**config.mk**
```make
export PLATFORM = ihp-sg13g2
export DESIGN_NAME = logic_op_pipe
export DESIGN_NICKNAME = d
export VERILOG_FILES = /design/src/rtl/logic_op_pipe.sv
export SDC_FILE = /design/constraint.sdc
export NUM_CORES = 1
export LEC_CHECK = 0
export BUFFER_PORTS_ARGS = -buffer_cell sg13g2_buf_2
export CAP_MARGIN = 30
export CORE_ASPECT_RATIO = 1.5
export CORE_UTILIZATION = 32
export CTS_BUF_LIST = sg13g2_buf_4 sg13g2_buf_8
export CTS_CLUSTER_DIAMETER = 120
export CTS_CLUSTER_SIZE = 8
export DETAILED_ROUTE_END_ITERATION = 8
export PLACE_DENSITY_LB_ADDON = 0.1
export SETUP_SLACK_MARGIN = 0.3
export SLEW_MARGIN = 20
export SYNTH_ARGS = -nofsm -noshare
export SYNTH_HDL_FRONTEND = slang
export SYNTH_SLANG_ARGS = --single-unit
```
**constraint.sdc**
```tcl
create_clock -name clk -period 3.2 [get_ports clk]
set_clock_uncertainty 0.2 [all_clocks]
set_input_delay 0.32 -clock clk [delete_from_list [all_inputs] [get_ports clk]]
set_output_delay 0.32 -clock clk [all_outputs]
set_load 0.02 [all_outputs]
```
**src/rtl/logic_op_pipe.sv**
```systemverilog
`default_nettype none
// logic_op_pipe: two-stage issue/retire wrapper around the 32-bit AND/OR/XOR logic unit.
// Rev 1.0

module unit_L #(
  parameter int WIDTH = 32
) (
  input  logic             f1,
  input  logic             f0,
  input  logic [WIDTH-1:0] a,
  input  logic [WIDTH-1:0] b,
  output logic [WIDTH-1:0] y
);
  always_comb begin
    case ({f1, f0})
      2'b01:   y = a & b;
      2'b10:   y = a | b;
      2'b11:   y = a ^ b;
      default: y = '0;
    endcase
  end
endmodule

module logic_op_pipe #(
  parameter int WIDTH = 32,
  parameter int CNT_W = 16
) (
  input  logic             clk,
  input  logic             rst,
  input  logic             in_valid,
  output logic             in_ready,
  input  logic [1:0]       in_op,
  input  logic             in_use_acc,
  input  logic [WIDTH-1:0] in_a,
  input  logic [WIDTH-1:0] in_b,
  output logic             out_valid,
  input  logic             out_ready,
  output logic [WIDTH-1:0] out_result,
  output logic             out_zero,
  output logic             out_neg,
  output logic             out_parity,
  output logic             out_illegal,
  output logic [CNT_W-1:0] op_count
);

  logic             s1_valid;
  logic [1:0]       s1_op;
  logic             s1_use_acc;
  logic [WIDTH-1:0] s1_a;
  logic [WIDTH-1:0] s1_b;

  logic             s2_valid;
  logic [WIDTH-1:0] s2_result;
  logic             s2_zero;
  logic             s2_neg;
  logic             s2_parity;
  logic             s2_illegal;

  logic             s2_free;
  logic             s1_adv;
  logic             accept;
  logic             pop;
  logic [WIDTH-1:0] unit_a;
  logic [WIDTH-1:0] unit_y;

  assign s2_free  = !s2_valid || out_ready;
  assign s1_adv   = s1_valid && s2_free;
  assign in_ready = !s1_valid || s2_free;
  assign accept   = in_valid && in_ready;
  assign pop      = s2_valid && out_ready;

  // The stage-2 result register doubles as the accumulator; the preceding op
  // is always in stage 2 by the time a chained op leaves stage 1.
  assign unit_a = s1_use_acc ? s2_result : s1_a;

  unit_L #(.WIDTH(WIDTH)) u_unit (
    .f1 (s1_op[1]),
    .f0 (s1_op[0]),
    .a  (unit_a),
    .b  (s1_b),
    .y  (unit_y)
  );

  always_ff @(posedge clk or posedge rst) begin
    if (rst) begin
      s1_valid   <= 1'b0;
      s1_op      <= 2'b00;
      s1_use_acc <= 1'b0;
      s1_a       <= '0;
      s1_b       <= '0;
    end else begin
      if (accept) begin
        s1_valid   <= 1'b1;
        s1_op      <= in_op;
        s1_use_acc <= in_use_acc;
        s1_a       <= in_a;
        s1_b       <= in_b;
      end else if (s1_adv) begin
        s1_valid <= 1'b0;
      end
    end
  end

  always_ff @(posedge clk or posedge rst) begin
    if (rst) begin
      s2_valid   <= 1'b0;
      s2_result  <= '0;
      s2_zero    <= 1'b0;
      s2_neg     <= 1'b0;
      s2_parity  <= 1'b0;
      s2_illegal <= 1'b0;
    end else begin
      if (s1_adv) begin
        s2_valid   <= 1'b1;
        s2_result  <= unit_y;
        s2_zero    <= (unit_y == '0);
        s2_neg     <= unit_y[WIDTH-1];
        s2_parity  <= ^unit_y;
        s2_illegal <= (s1_op == 2'b00);
      end else if (pop) begin
        s2_valid <= 1'b0;
      end
    end
  end

  always_ff @(posedge clk or posedge rst) begin
    if (rst) begin
      op_count <= '0;
    end else if (pop) begin
      op_count <= op_count + CNT_W'(1);
    end
  end

  assign out_valid   = s2_valid;
  assign out_result  = s2_result;
  assign out_zero    = s2_zero;
  assign out_neg     = s2_neg;
  assign out_parity  = s2_parity;
  assign out_illegal = s2_illegal;

endmodule
`default_nettype wire

```
==> results of run 1 <==
Yosys cell counts, types with 7 or more instances:
master / n / area, um2
sg13g2_a21oi_1: 33 / 299
sg13g2_a21oi_2: 26 / 377
sg13g2_buf_1: 18 / 131
sg13g2_buf_4: 7 / 102
sg13g2_buf_8: 7 / 165
sg13g2_dfrbpq_1: 120 / 5880
sg13g2_mux2_1: 106 / 1920
sg13g2_nand2_1: 97 / 704
sg13g2_nand2b_1: 29 / 263
sg13g2_nand4_1: 8 / 87.1
sg13g2_o21ai_1: 56 / 508
sg13g2_xnor2_1: 35 / 508
sg13g2_xor2_1: 12 / 174
area by class of cell:
type                            instances  area, um2
Fill cell                            2189      20900
Sequential cell                       120       5880
Multi-Input combinational cell        430       5170
Timing Repair Buffer                  260       2690
Clock buffer                           49       1160
Clock inverter                          8       43.5
Inverter                                6       32.7
worst max-delay path: stages, from the launching register on:
cell	delay (ps)
sg13g2_dfrbpq_1	300
sg13g2_buf_1	270
sg13g2_buf_1	270
sg13g2_mux2_1	180
sg13g2_a21oi_1	70
sg13g2_a21oi_1	160
sg13g2_xor2_1	170
sg13g2_xnor2_1	140
sg13g2_xnor2_1	130
sg13g2_xnor2_1	120
sg13g2_xnor2_1	110
sg13g2_o21ai_1	60
power by group through the flow:
stage | Clock, uW | Combinational, uW | Sequential [uW]
final | 1650 | 1350 | 2570
after CTS | 1680 | 1370 | 2580
after global routing | 1760 | 1500 | 2610
after global placement | 0 | 1310 | 2580
after detailed placement | 0 | 1320 | 2590
after floorplan | 0 | 923 | 2640
path summary, 6_finish.rpt:
| kind | end | cells past startpoint | from | slack, ps |
|---|---|---|---|---|
| min reg2reg | op_count[11] | 1 | op_count[11] | 80 |
| min | s1_b[4] | 2 | in_b[4] | 20 |
| max in group asynchronous | s1_a[19] | 5 | rst | 1880 |
| min in group asynchronous | out_result[10] | 2 | rst | 160 |
| max reg2reg | out_parity | 11 | s1_use_acc | 900 |
| max | out_parity | 11 | s1_use_acc | 900 |
stage by stage:
step | worst slack [ps] | hold WS [ps] | utilization [%]
floorplan | 417 | 73.5 | -
global placement | 940 | 73.7 | 35.5
detailed placement | 899 | 78.7 | 35.5
CTS | 876 | 0.202 | 41.5
global route | 717 | 1.16 | 41.7
finish | 897 | 23.6 | 41.7
cell families (layout without fill, tap and decap cells):
logic type	after synthesis	in the layout	share of synthesized area, %
AOI/OAI and AO/OA	120	120	10.7
xor gates and xnor gates	47	47	5.82
buffers and inverters	44	323	5.68
DFF	120	120	50.2
muxes	107	107	16.6
and+or+nand+nor	156	156	11.1
metal layers:
layer	track usage, %	vias to the layer above
Metal1	-	2707
Metal2	16.5	2330
Metal3	10.3	43
Metal4	0.111	0
Metal5	0	-
cell usage in the layout, fill, tap and decap left out:
| master | n |
|---|---|
| sg13g2_nand3b_1 | 1 |
| sg13g2_a21o_1 | 5 |
| sg13g2_dfrbpq_1 | 120 |
| sg13g2_buf_2 | 126 |
| sg13g2_and2_2 | 2 |
| sg13g2_nand4_1 | 8 |
| sg13g2_inv_1 | 14 |
| sg13g2_nor4_1 | 1 |
| sg13g2_mux2_1 | 106 |
| sg13g2_a21oi_2 | 26 |
| sg13g2_or4_1 | 2 |
| sg13g2_nor3_2 | 1 |
| sg13g2_buf_8 | 49 |
| sg13g2_and4_1 | 1 |
| sg13g2_and3_1 | 1 |
| sg13g2_dlygate4sd3_1 | 63 |
| sg13g2_nor2b_2 | 1 |
| sg13g2_and3_2 | 1 |
| sg13g2_a21oi_1 | 33 |
| sg13g2_mux2_2 | 1 |
| sg13g2_nand3_1 | 5 |
| sg13g2_nor2_1 | 2 |
| sg13g2_nand2b_1 | 29 |
| sg13g2_nor2_2 | 1 |
| sg13g2_nor3_1 | 1 |
| sg13g2_or2_1 | 1 |
| sg13g2_xor2_1 | 12 |
| sg13g2_o21ai_1 | 56 |
| sg13g2_buf_1 | 71 |
| sg13g2_nand2_1 | 97 |
| sg13g2_xnor2_1 | 35 |
| sg13g2_nand2_2 | 1 |
registers in the layout, indices dropped and copies added, names as in the netlist:
| register | count |
|---|---|
| s1_a | 32 |
| out_zero | 1 |
| out_illegal | 1 |
| s1_use_acc | 1 |
| s1_valid | 1 |
| out_valid | 1 |
| s1_op | 2 |
| s1_b | 32 |
| out_parity | 1 |
| out_result | 32 |
| op_count | 16 |
timing repair:
item	CTS	global route
gates resized for setup	0	0
setup buffers	0	0
hold buffers	58	5
hold endpoints to repair	58	5
==> qor.csv, run 1 <==
stage,metric,value,unit
routing,count of vias placed by the detailed router,5080,
sta,max-fanout violation count,1,
global_routing,gr usage total,6.58,%
finish,"Net count, final",938,
routing,Metal2 Routed Length,13500,um
routing,via-per-instance ratio,5.82,
routing,Antenna Nets Post-Route,0,
floorplanning,effective utilization at floorplan,32.7,%
global_routing,total grt overflow,0,
cts,Clock Pin Slew Worst Setup and Hold Paths,30,ps
floorplanning,core footprint,0.0359,mm2
synth,count of synthesis-stage warnings from yosys,1,
routing,DR WL Metal3,10900,um
cts,number of buffers created by CTS,49,
routing,highest routing layer actually used,Metal4,
synth,cells after synthesis,594,
floorplanning,Die X-Extent,191,um
placement,total placed cells including tap cells,753,
cts,clock buffer depth,3,
setup_path,path type of the worst setup path,reg2reg,
finish,post-route cell area,0.0150,mm2
synth,Synthesized Nets,665,
floorplanning,number of well taps,0,
sta,number of setup violations in the final report,0,
synth,predominant post-synthesis flop cell,sg13g2_dfrbpq_1,
power,combinational cell fraction of total power,24.2,%
synth,sequential-to-total area share from yosys stat,50.2,%
floorplanning,area of the die,0.0515,mm2
power,sequential share of power,46.1,%
global_routing,number of antenna violations at the first check in global routing,0,
finish,filler-free cell count of the finished design,873,
routing,detailed-router iteration count before antenna repair,4,
placement,half-perimeter wire length of the detailed placement result,19300,um
cts,number of H-tree levels,5,
global_routing,via count of the first global-routing pass,5535,
setup_path,required time at the worst-slack endpoint,3180,ps
sta,Total Negative Setup Slacks,0,ps
synth,flip-flop and latch count after synthesis,120,
placement,placed instance area,0.0127,mm2
setup_path,sort of element at the start of the critical path,register,
sta,measured slew at the worst slew-check pin,282,ps
power,internal portion of total power,4190,uW
finish,share of final-layout standard cells stronger than drive strength 1,23.9,%
sta,Period minus WS final,2300,ps
sta,f_max,434,MHz
routing,wire length reported by the detailed router,24800,um
sta,Final Hold Fails,0,
setup_path,worst-path maximum fanout,8,
sta,setup repair after global routing missed its margin,no,
power,leakage,1.41,uW
finish,number of antenna diodes,0,
routing,DRC errors left,0,
placement,# port buffers,124,
sta,relative slew slack,88.8,%
placement,final weighted congestion in routability-driven placement,0.533,
hold_path,Hold Path Class,in2reg,
job,number of maximum-capacitance violations,0,
global_routing,pin count of the biggest net entering global routing,17,
setup_path,endpoint type of the worst setup path,register,
cts,TritonCTS clock tree,done,
power,switching part of the total power,24.8,%
synth,Synth Cell Area,0.0117,mm2
global_routing,wire length of the first global-routing pass,38200,um
power,power per cell area,372,mW/mm2
routing,Avg WL per Cell,28.4,um
sta,final cycle utilization of the critical path,72.0,%
power,post-layout power,5570,uW
cts,library cell used as clock root buffer,sg13g2_buf_8,
synth,average size of a mapped cell,19.7,um2
power,maximum VDD drop,7.70,mV
setup_path,Worst EP arrival,2280,ps
floorplanning,site row count,61,
power,Sw Pwr,1380,uW
run_status,outcome,"complete, but fails checks",
cts,TritonCTS Sinks,120,
cts,clock latency on the worst-skew pair,300,ps
routing,starting DRC count in detailed routing,241,
floorplanning,Die Span Y,269,um
sta,pins over their slew limit,0,
run_status,violations in the final reports,max-fanout violations,
floorplanning,I/O pin total,125,
power,clock network power share,29.7,%
routing,DR WL Metal4,363,um
synth,library cells used by synthesis,33,
finish,Area Growth Syn to Fin,27.8,%
Note: power is estimated with default switching activity, not from simulation.
==> run 2: changes to the inputs <==
--- a/config.mk
+++ b/config.mk
@@ -5,6 +5,7 @@
 export SDC_FILE = /design/constraint.sdc
 export NUM_CORES = 1
 export LEC_CHECK = 0
+export ABC_AREA = 1
 export BUFFER_PORTS_ARGS = -buffer_cell sg13g2_buf_2
 export CAP_MARGIN = 30
 export CORE_ASPECT_RATIO = 1.5
==> constraint.sdc (replaced) <==
create_clock -name clk -period 2.35 [get_ports clk]
set_clock_uncertainty 0.2 [all_clocks]
set_input_delay 0.235 -clock clk [delete_from_list [all_inputs] [get_ports clk]]
set_output_delay 0.235 -clock clk [all_outputs]
set_load 0.02 [all_outputs]
==> run 2 against run 1 <==
Effect of this change:
- the run still ends with max-fanout violations unresolved
- synthesized cell count grew 43%
- count of clock-buffer cells in the layout is the same
- synthesized area grew 9.1%
- via count grew 18%
- first-iteration DRC count shrank 15%
- core utilization shrank 0.31 points
- design area grew 9.0%
- worst hold slack gained 51 ps
- cell count grew 31%
- combinational power grew 79%
==> qor.csv, run 2 <==
stage,metric,value,unit
cts,Clock Pin Slew Worst Setup and Hold Paths,20,ps
setup_path,endpoint type of the worst setup path,register,
sta,final cycle utilization of the critical path,78.9,%
finish,Area Growth Syn to Fin,27.6,%
job,number of maximum-capacitance violations,0,
sta,Total Negative Setup Slacks,0,ps
synth,library cells used by synthesis,30,
global_routing,via count of the first global-routing pass,6492,
routing,via-per-instance ratio,5.26,
run_status,outcome,"complete, but fails checks",
cts,number of buffers created by CTS,49,
placement,# port buffers,124,
synth,sequential-to-total area share from yosys stat,46.0,%
sta,pins over their slew limit,0,
sta,max-fanout violation count,1,
sta,setup repair after global routing missed its margin,no,
setup_path,buffering stage count on the worst path with inverters included,2,
sta,f_max,540,MHz
routing,DRC errors left,0,
cts,clock buffer depth,3,
floorplanning,Die X-Extent,198,um
floorplanning,area of the die,0.0555,mm2
global_routing,gr usage total,6.78,%
cts,clock latency on the worst-skew pair,300,ps
placement,post-placement worst setup slack,292,ps
cts,library cell used as clock root buffer,sg13g2_buf_8,
finish,"Net count, final",1207,
setup_path,Worst EP arrival,1840,ps
routing,Antenna Nets Post-Route,0,
global_routing,wire length of the first global-routing pass,42400,um
sta,number of setup violations in the final report,0,
placement,total placed cells including tap cells,1017,
cts,TritonCTS clock tree,done,
routing,DR WL Metal4,257,um
global_routing,pin count of the biggest net entering global routing,17,
run_status,violations in the final reports,max-fanout violations,
synth,average size of a mapped cell,15.0,um2
synth,Synth Cell Area,0.0128,mm2
hold_path,Hold Path Class,reg2reg,
placement,final weighted congestion in routability-driven placement,0.498,
setup_path,Crit path max-delay family,simple AND/OR/NAND/NOR gates,
sta,measured slew at the worst slew-check pin,290,ps
setup_path,path type of the worst setup path,in2reg,
global_routing,number of antenna violations at the first check in global routing,0,
finish,"commonest non-fill, non-tap cell in the layout",sg13g2_nand2_1,
synth,cells after synthesis,852,
routing,detailed-router iteration count before antenna repair,4,
floorplanning,site row count,64,
routing,Metal2 Routed Length,15200,um
synth,leading area contributor after synthesis,sg13g2_dfrbpq_1,
setup_path,sort of element at the start of the critical path,input port,
synth,predominant post-synthesis flop cell,sg13g2_dfrbpq_1,
synth,"count leader, synth",sg13g2_nand2_1,
setup_path,cell chain of the critical path,"dlygate4sd3_1, buf_2, nand2_2, nor3_2, nand4_1, nor2b_2, nand2_2, nor2b_2, nand2_2, nor2b_2, nand2_2, nor2b_2, nand2_2, nor2b_2, nand2_2, xnor2_1",
finish,share of the core filled with cells,41.4,%
power,leakage,1.54,uW
setup_path,required time at the worst-slack endpoint,2340,ps
sta,relative slew slack,88.5,%
global_routing,total grt overflow,0,
synth,flip-flop and latch count after synthesis,120,
routing,DR WL Metal3,11800,um
finish,share of final-layout standard cells stronger than drive strength 1,23.5,%
floorplanning,effective utilization at floorplan,32.5,%
sta,Period minus WS final,1850,ps
finish,total of fill cells in the finished design,2503,
floorplanning,I/O pin total,125,
sta,Final Hold Fails,0,
synth,count of synthesis-stage warnings from yosys,1,
placement,half-perimeter wire length of the detailed placement result,21500,um
sta,post-layout worst setup margin,497,ps
finish,number of antenna diodes,0,
sta,final hold slack,74.6,ps
setup_path,slowest cell on the critical path,sg13g2_dlygate4sd3_1,
power,power per cell area,504,mW/mm2
synth,area share of the leading cell type in the synthesized netlist,46.0,%
routing,Avg WL per Cell,23.9,um
floorplanning,Die Span Y,280,um
setup_path,worst-path maximum fanout,3,
synth,most numerous cell types in the synthesized netlist,"250 x sg13g2_nand2_1, 120 x sg13g2_dfrbpq_1, 83 x sg13g2_nor2_1",
routing,count of vias placed by the detailed router,6008,
setup_path,cell type with the highest occurrence count on the critical path,sg13g2_nand2_2,
routing,starting DRC count in detailed routing,204,
synth,largest cells by area after synthesis,"sg13g2_dfrbpq_1 46%, sg13g2_nand2_1 14%, sg13g2_a21oi_1 5.3%",
finish,filler-free cell count of the finished design,1142,
floorplanning,core footprint,0.0394,mm2
setup_path,slowest cell delay on critical path,350,ps
cts,number of H-tree levels,5,
cts,TritonCTS Sinks,120,
power,maximum VDD drop,26.9,mV
synth,Synthesized Nets,923,
floorplanning,number of well taps,0,
routing,wire length reported by the detailed router,27300,um
finish,"commonest non-fill, non-tap cells in the layout","249 x sg13g2_nand2_1, 142 x sg13g2_buf_2, 117 x sg13g2_dfrbpq_1",
-- run 2: cell count changes in the layout (fill, tap and decap cells not counted), sizes merged, moves of 5 or more --
cell / change
nor2b: +6
nor2: +82
inv: +54
nand2: +189
dlygate4sd3: +5
nand3: +42
a21oi: +16
mux2: -73
o21ai: -55
buf: +5
-- run 2: repair_timing --
action | in CTS | in global routing
gates resized for setup | 1 | 20
hold buffers | 68 | 0
setup buffers | 0 | 0
endpoints found under the hold margin | 71 | 0
setup endpoints to repair | 1 | 2
pin swaps | 0 | 4
-- run 2: worst paths after layout --
| path | to | from | depth (start not counted) | slack (ps) |
|---|---|---|---|---|
| worst min-delay path | op_count[15] | op_count[15] | 1 | 70 |
| worst min register to register | op_count[15] | op_count[15] | 1 | 70 |
| worst max-delay path | op_count[15] | out_ready | 16 | 500 |
| max in group asynchronous | s1_b[9] | rst | 4 | 1360 |
| min in group asynchronous | s1_b[3] | rst | 3 | 120 |
| worst max register to register | out_parity | s1_use_acc | 16 | 520 |
-- run 2: power breakdown --
group,internal (uW),switching [uW]
clock network,1530,720
registers,3310,242
logic,1060,1360
-- run 2: final cells by class --
type,instances,area (um2),share of cell area [%]
inverter,60,347,2.12
multi-input combinational,635,5980,36.7
timing repair buffer,270,2900,17.8
clock inverter,8,43.5,0.267
clock buffer,49,1160,7.09
sequential,120,5880,36.1
-- run 2: layer usage --
layer   vias to the layer above  part of all wire (%)  global-route usage, %
Metal1                     3357                     -                      -
Metal5                        -                  0.21                      0
Metal4                        3                  0.94                      0
Metal3                       42                    43                   10.8
Metal2                     2606                    56                   17.0
-- run 2: kinds of logic (layout without fill, tap and decap cells) --
logic type,Yosys count,count (layout),synth area share (%)
muxes,34,34,4.82
xor gates and xnor gates,53,53,6.02
and+or+nand+nor,470,470,30.3
AOI/OAI and AO/OA,78,78,5.59
DFF,120,120,46.0
buffers and inverters,97,387,7.25
-- run 2: stage by stage --
step                      total power [uW]  instance area, um2
after floorplan                       5280               12800
after global placement                5930               13900
after detailed placement              5930               13900
after CTS                             8300               16200
after global routing                  8750               16300
final                                 8220               16300
==> run 3: changes to the inputs <==
==> constraint.sdc (replaced) <==
create_clock -name clk -period 1.76 [get_ports clk]
set_clock_uncertainty 0.2 [all_clocks]
set_input_delay 0.176 -clock clk [delete_from_list [all_inputs] [get_ports clk]]
set_output_delay 0.176 -clock clk [all_outputs]
set_load 0.02 [all_outputs]
==> run 3 against run 2 <==
Effect of this change:
- sequential share of layout area decreased by 2.5 points
- core utilization increased by 3.1 points
- non-clock buffer count increased by 92
- first-iteration DRC count increased by 7.4%
- global-route usage increased by 0.41 points
- count of clock-buffer cells in the layout unchanged
- cell count increased by 8.3%
- flip-flop and latch count unchanged
- sequential power increased by 33%
- via count increased by 5.5%
- the run ends with max-fanout violations, negative setup slack unresolved
==> qor.csv, run 3 (synthesis results as in run 2) <==
stage,metric,value,unit
run_status,outcome,"complete, but fails checks",
run_status,violations in the final reports,"max-fanout violations, negative setup slack",
floorplanning,Die Span Y,280,um
sta,Period minus WS final,1780,ps
routing,Avg WL per Cell,23.3,um
cts,clock latency on the worst-skew pair,300,ps
floorplanning,area of the die,0.0555,mm2
global_routing,via count of the first global-routing pass,6836,
power,power per cell area,654,mW/mm2
sta,setup repair after global routing missed its margin,yes,
setup_path,sort of element at the start of the critical path,register,
finish,post-route cell area,0.0175,mm2
setup_path,launch point of the critical path,s1_use_acc,
setup_path,startpoint of the most critical register-to-register path,s1_use_acc,
placement,placed instance area,0.0146,mm2
cts,number of H-tree levels,5,
routing,starting DRC count in detailed routing,219,
sta,max-fanout violation count,1,
job,number of maximum-capacitance violations,0,
cts,library cell used as clock root buffer,sg13g2_buf_8,
sta,number of setup violations in the final report,1,
global_routing,total grt overflow,0,
finish,share of final-layout standard cells stronger than drive strength 1,26.8,%
floorplanning,core footprint,0.0394,mm2
global_routing,wire length of the first global-routing pass,45200,um
setup_path,endpoint type of the worst setup path,register,
finish,number of antenna diodes,0,
placement,# port buffers,124,
routing,DRC errors left,0,
finish,"commonest non-fill, non-tap cell in the layout",sg13g2_nand2_1,
cts,Clock Pin Slew Worst Setup and Hold Paths,20,ps
global_routing,number of antenna violations at the first check in global routing,0,
sta,pins over their slew limit,0,
cts,number of buffers created by CTS,49,
cts,TritonCTS clock tree,done,
sta,measured slew at the worst slew-check pin,259,ps
power,maximum VDD drop,10.6,mV
sta,relative slew slack,89.7,%
setup_path,worst-path maximum fanout,8,
routing,count of vias placed by the detailed router,6336,
floorplanning,Die X-Extent,198,um
finish,"commonest non-fill, non-tap cells in the layout","227 x sg13g2_nand2_1, 151 x sg13g2_buf_2, 116 x sg13g2_dfrbpq_1, 116 x sg13g2_buf_1, 78 x sg13g2_nor2_1",
setup_path,required time at the worst-slack endpoint,1750,ps
hold_path,hold-critical path depth,5,
cts,clock buffer depth,3,
floorplanning,I/O pin total,125,
routing,DR WL Metal4,261,um
global_routing,gr usage total,7.20,%
hold_path,start point of the worst hold path,in_valid,
routing,detailed-router iteration count before antenna repair,4,
floorplanning,effective utilization at floorplan,32.5,%
finish,Area Growth Syn to Fin,37.1,%
sta,post-layout worst setup margin,-22.3,ps
routing,DR WL Metal3,12000,um
power,post-layout power,11500,uW
sta,f_max,561,MHz
finish,"Net count, final",1299,
setup_path,path type of the worst setup path,reg2reg,
cts,TritonCTS Sinks,120,
hold_path,Hold Path Class,in2reg,
placement,half-perimeter wire length of the detailed placement result,22500,um
power,leakage,1.48,uW
floorplanning,site row count,64,
routing,wire length reported by the detailed router,28800,um
routing,Metal2 Routed Length,16500,um
routing,via-per-instance ratio,5.12,
sta,final cycle utilization of the critical path,101,%
sta,Final Hold Fails,0,
routing,Antenna Nets Post-Route,0,
global_routing,pin count of the biggest net entering global routing,17,
placement,final weighted congestion in routability-driven placement,0.497,
setup_path,worst r2r path cells,15,
floorplanning,number of well taps,0,
setup_path,Worst EP arrival,1770,ps
[run 3: cell types whose count changed in the layout (fill, tap and decap cells not counted), moves of 2 or more]
cell / change
sg13g2_buf_16: +2
sg13g2_buf_4: +2
sg13g2_nand2_1: -22
sg13g2_buf_1: +61
sg13g2_nand2_2: +22
sg13g2_buf_2: +9
sg13g2_nor2_2: +5
sg13g2_nor2_1: -5
sg13g2_buf_8: +18
[run 3: repair_timing]
action | 4_1_cts | 5_1_grt
endpoints found under the hold margin | 69 | 0
setup endpoints to repair | 6 | 60
resized for setup | 19 | 52
setup buffers | 21 | 15
hold buffers | 68 | 0
pin swaps | 11 | 22
[run 3: critical path, stage by stage, from the launching register on]
cell             delay [ps]
sg13g2_dfrbpq_2         280
sg13g2_buf_16           130
sg13g2_buf_16            70
sg13g2_nand2_1           80
sg13g2_nand2_2           50
sg13g2_nand2b_2          50
sg13g2_nor2_1            50
sg13g2_nand2b_2         110
sg13g2_xor2_1           120
sg13g2_nand2_1           80
sg13g2_nand2_2           50
sg13g2_xnor2_1          120
sg13g2_xnor2_1          120
sg13g2_nand2_1           60
sg13g2_nand3_1           40
sg13g2_nand2_1           40
[run 3: worst paths after layout]
check	slack, ps	to
worst max-delay path	-20	out_parity
worst min-delay path	20	s1_valid
worst max register to register	-20	out_parity
worst min register to register	70	op_count[15]
max in group asynchronous	990	s1_a[1]
min in group asynchronous	30	s1_a[31]
[run 3: metal layers]
metal,vias to the layer above,global-route usage [%],share of wire [%]
Metal3,37,11.0,42
Metal2,2736,18.6,57
Metal1,3561,-,-
Metal5,-,0,0.049
Metal4,2,0,0.91
[run 3: where the power goes]
group,internal [uW],switching [uW]
Combinational,1730,1970
Clock,2050,980
Sequential,4420,317
[run 3: cell type report]
cell class	instances	area (um2)
Clock buffer	49	1160
Sequential cell	120	5890
Multi-Input combinational cell	635	6100
Fill cell	2473	21800
Timing Repair Buffer	362	3970
Inverter	60	354
Clock inverter	11	59.9
[run 3: through the flow]
stage	utilization, %	hold WS (ps)	setup WS (ps)	instances	setup TNS (ps)
3_5_place_dp	37.1	75.4	-119	1073	-179
2_1_floorplan	-	75.3	125	852	0
4_1_cts	43.6	4.79	-57.1	1222	-57.1
6_report	44.5	20.4	-22.3	1237	-22.3
3_3_place_gp	37.1	70.0	-120	1073	-181
5_1_grt	44.5	16.2	-188	1237	-361
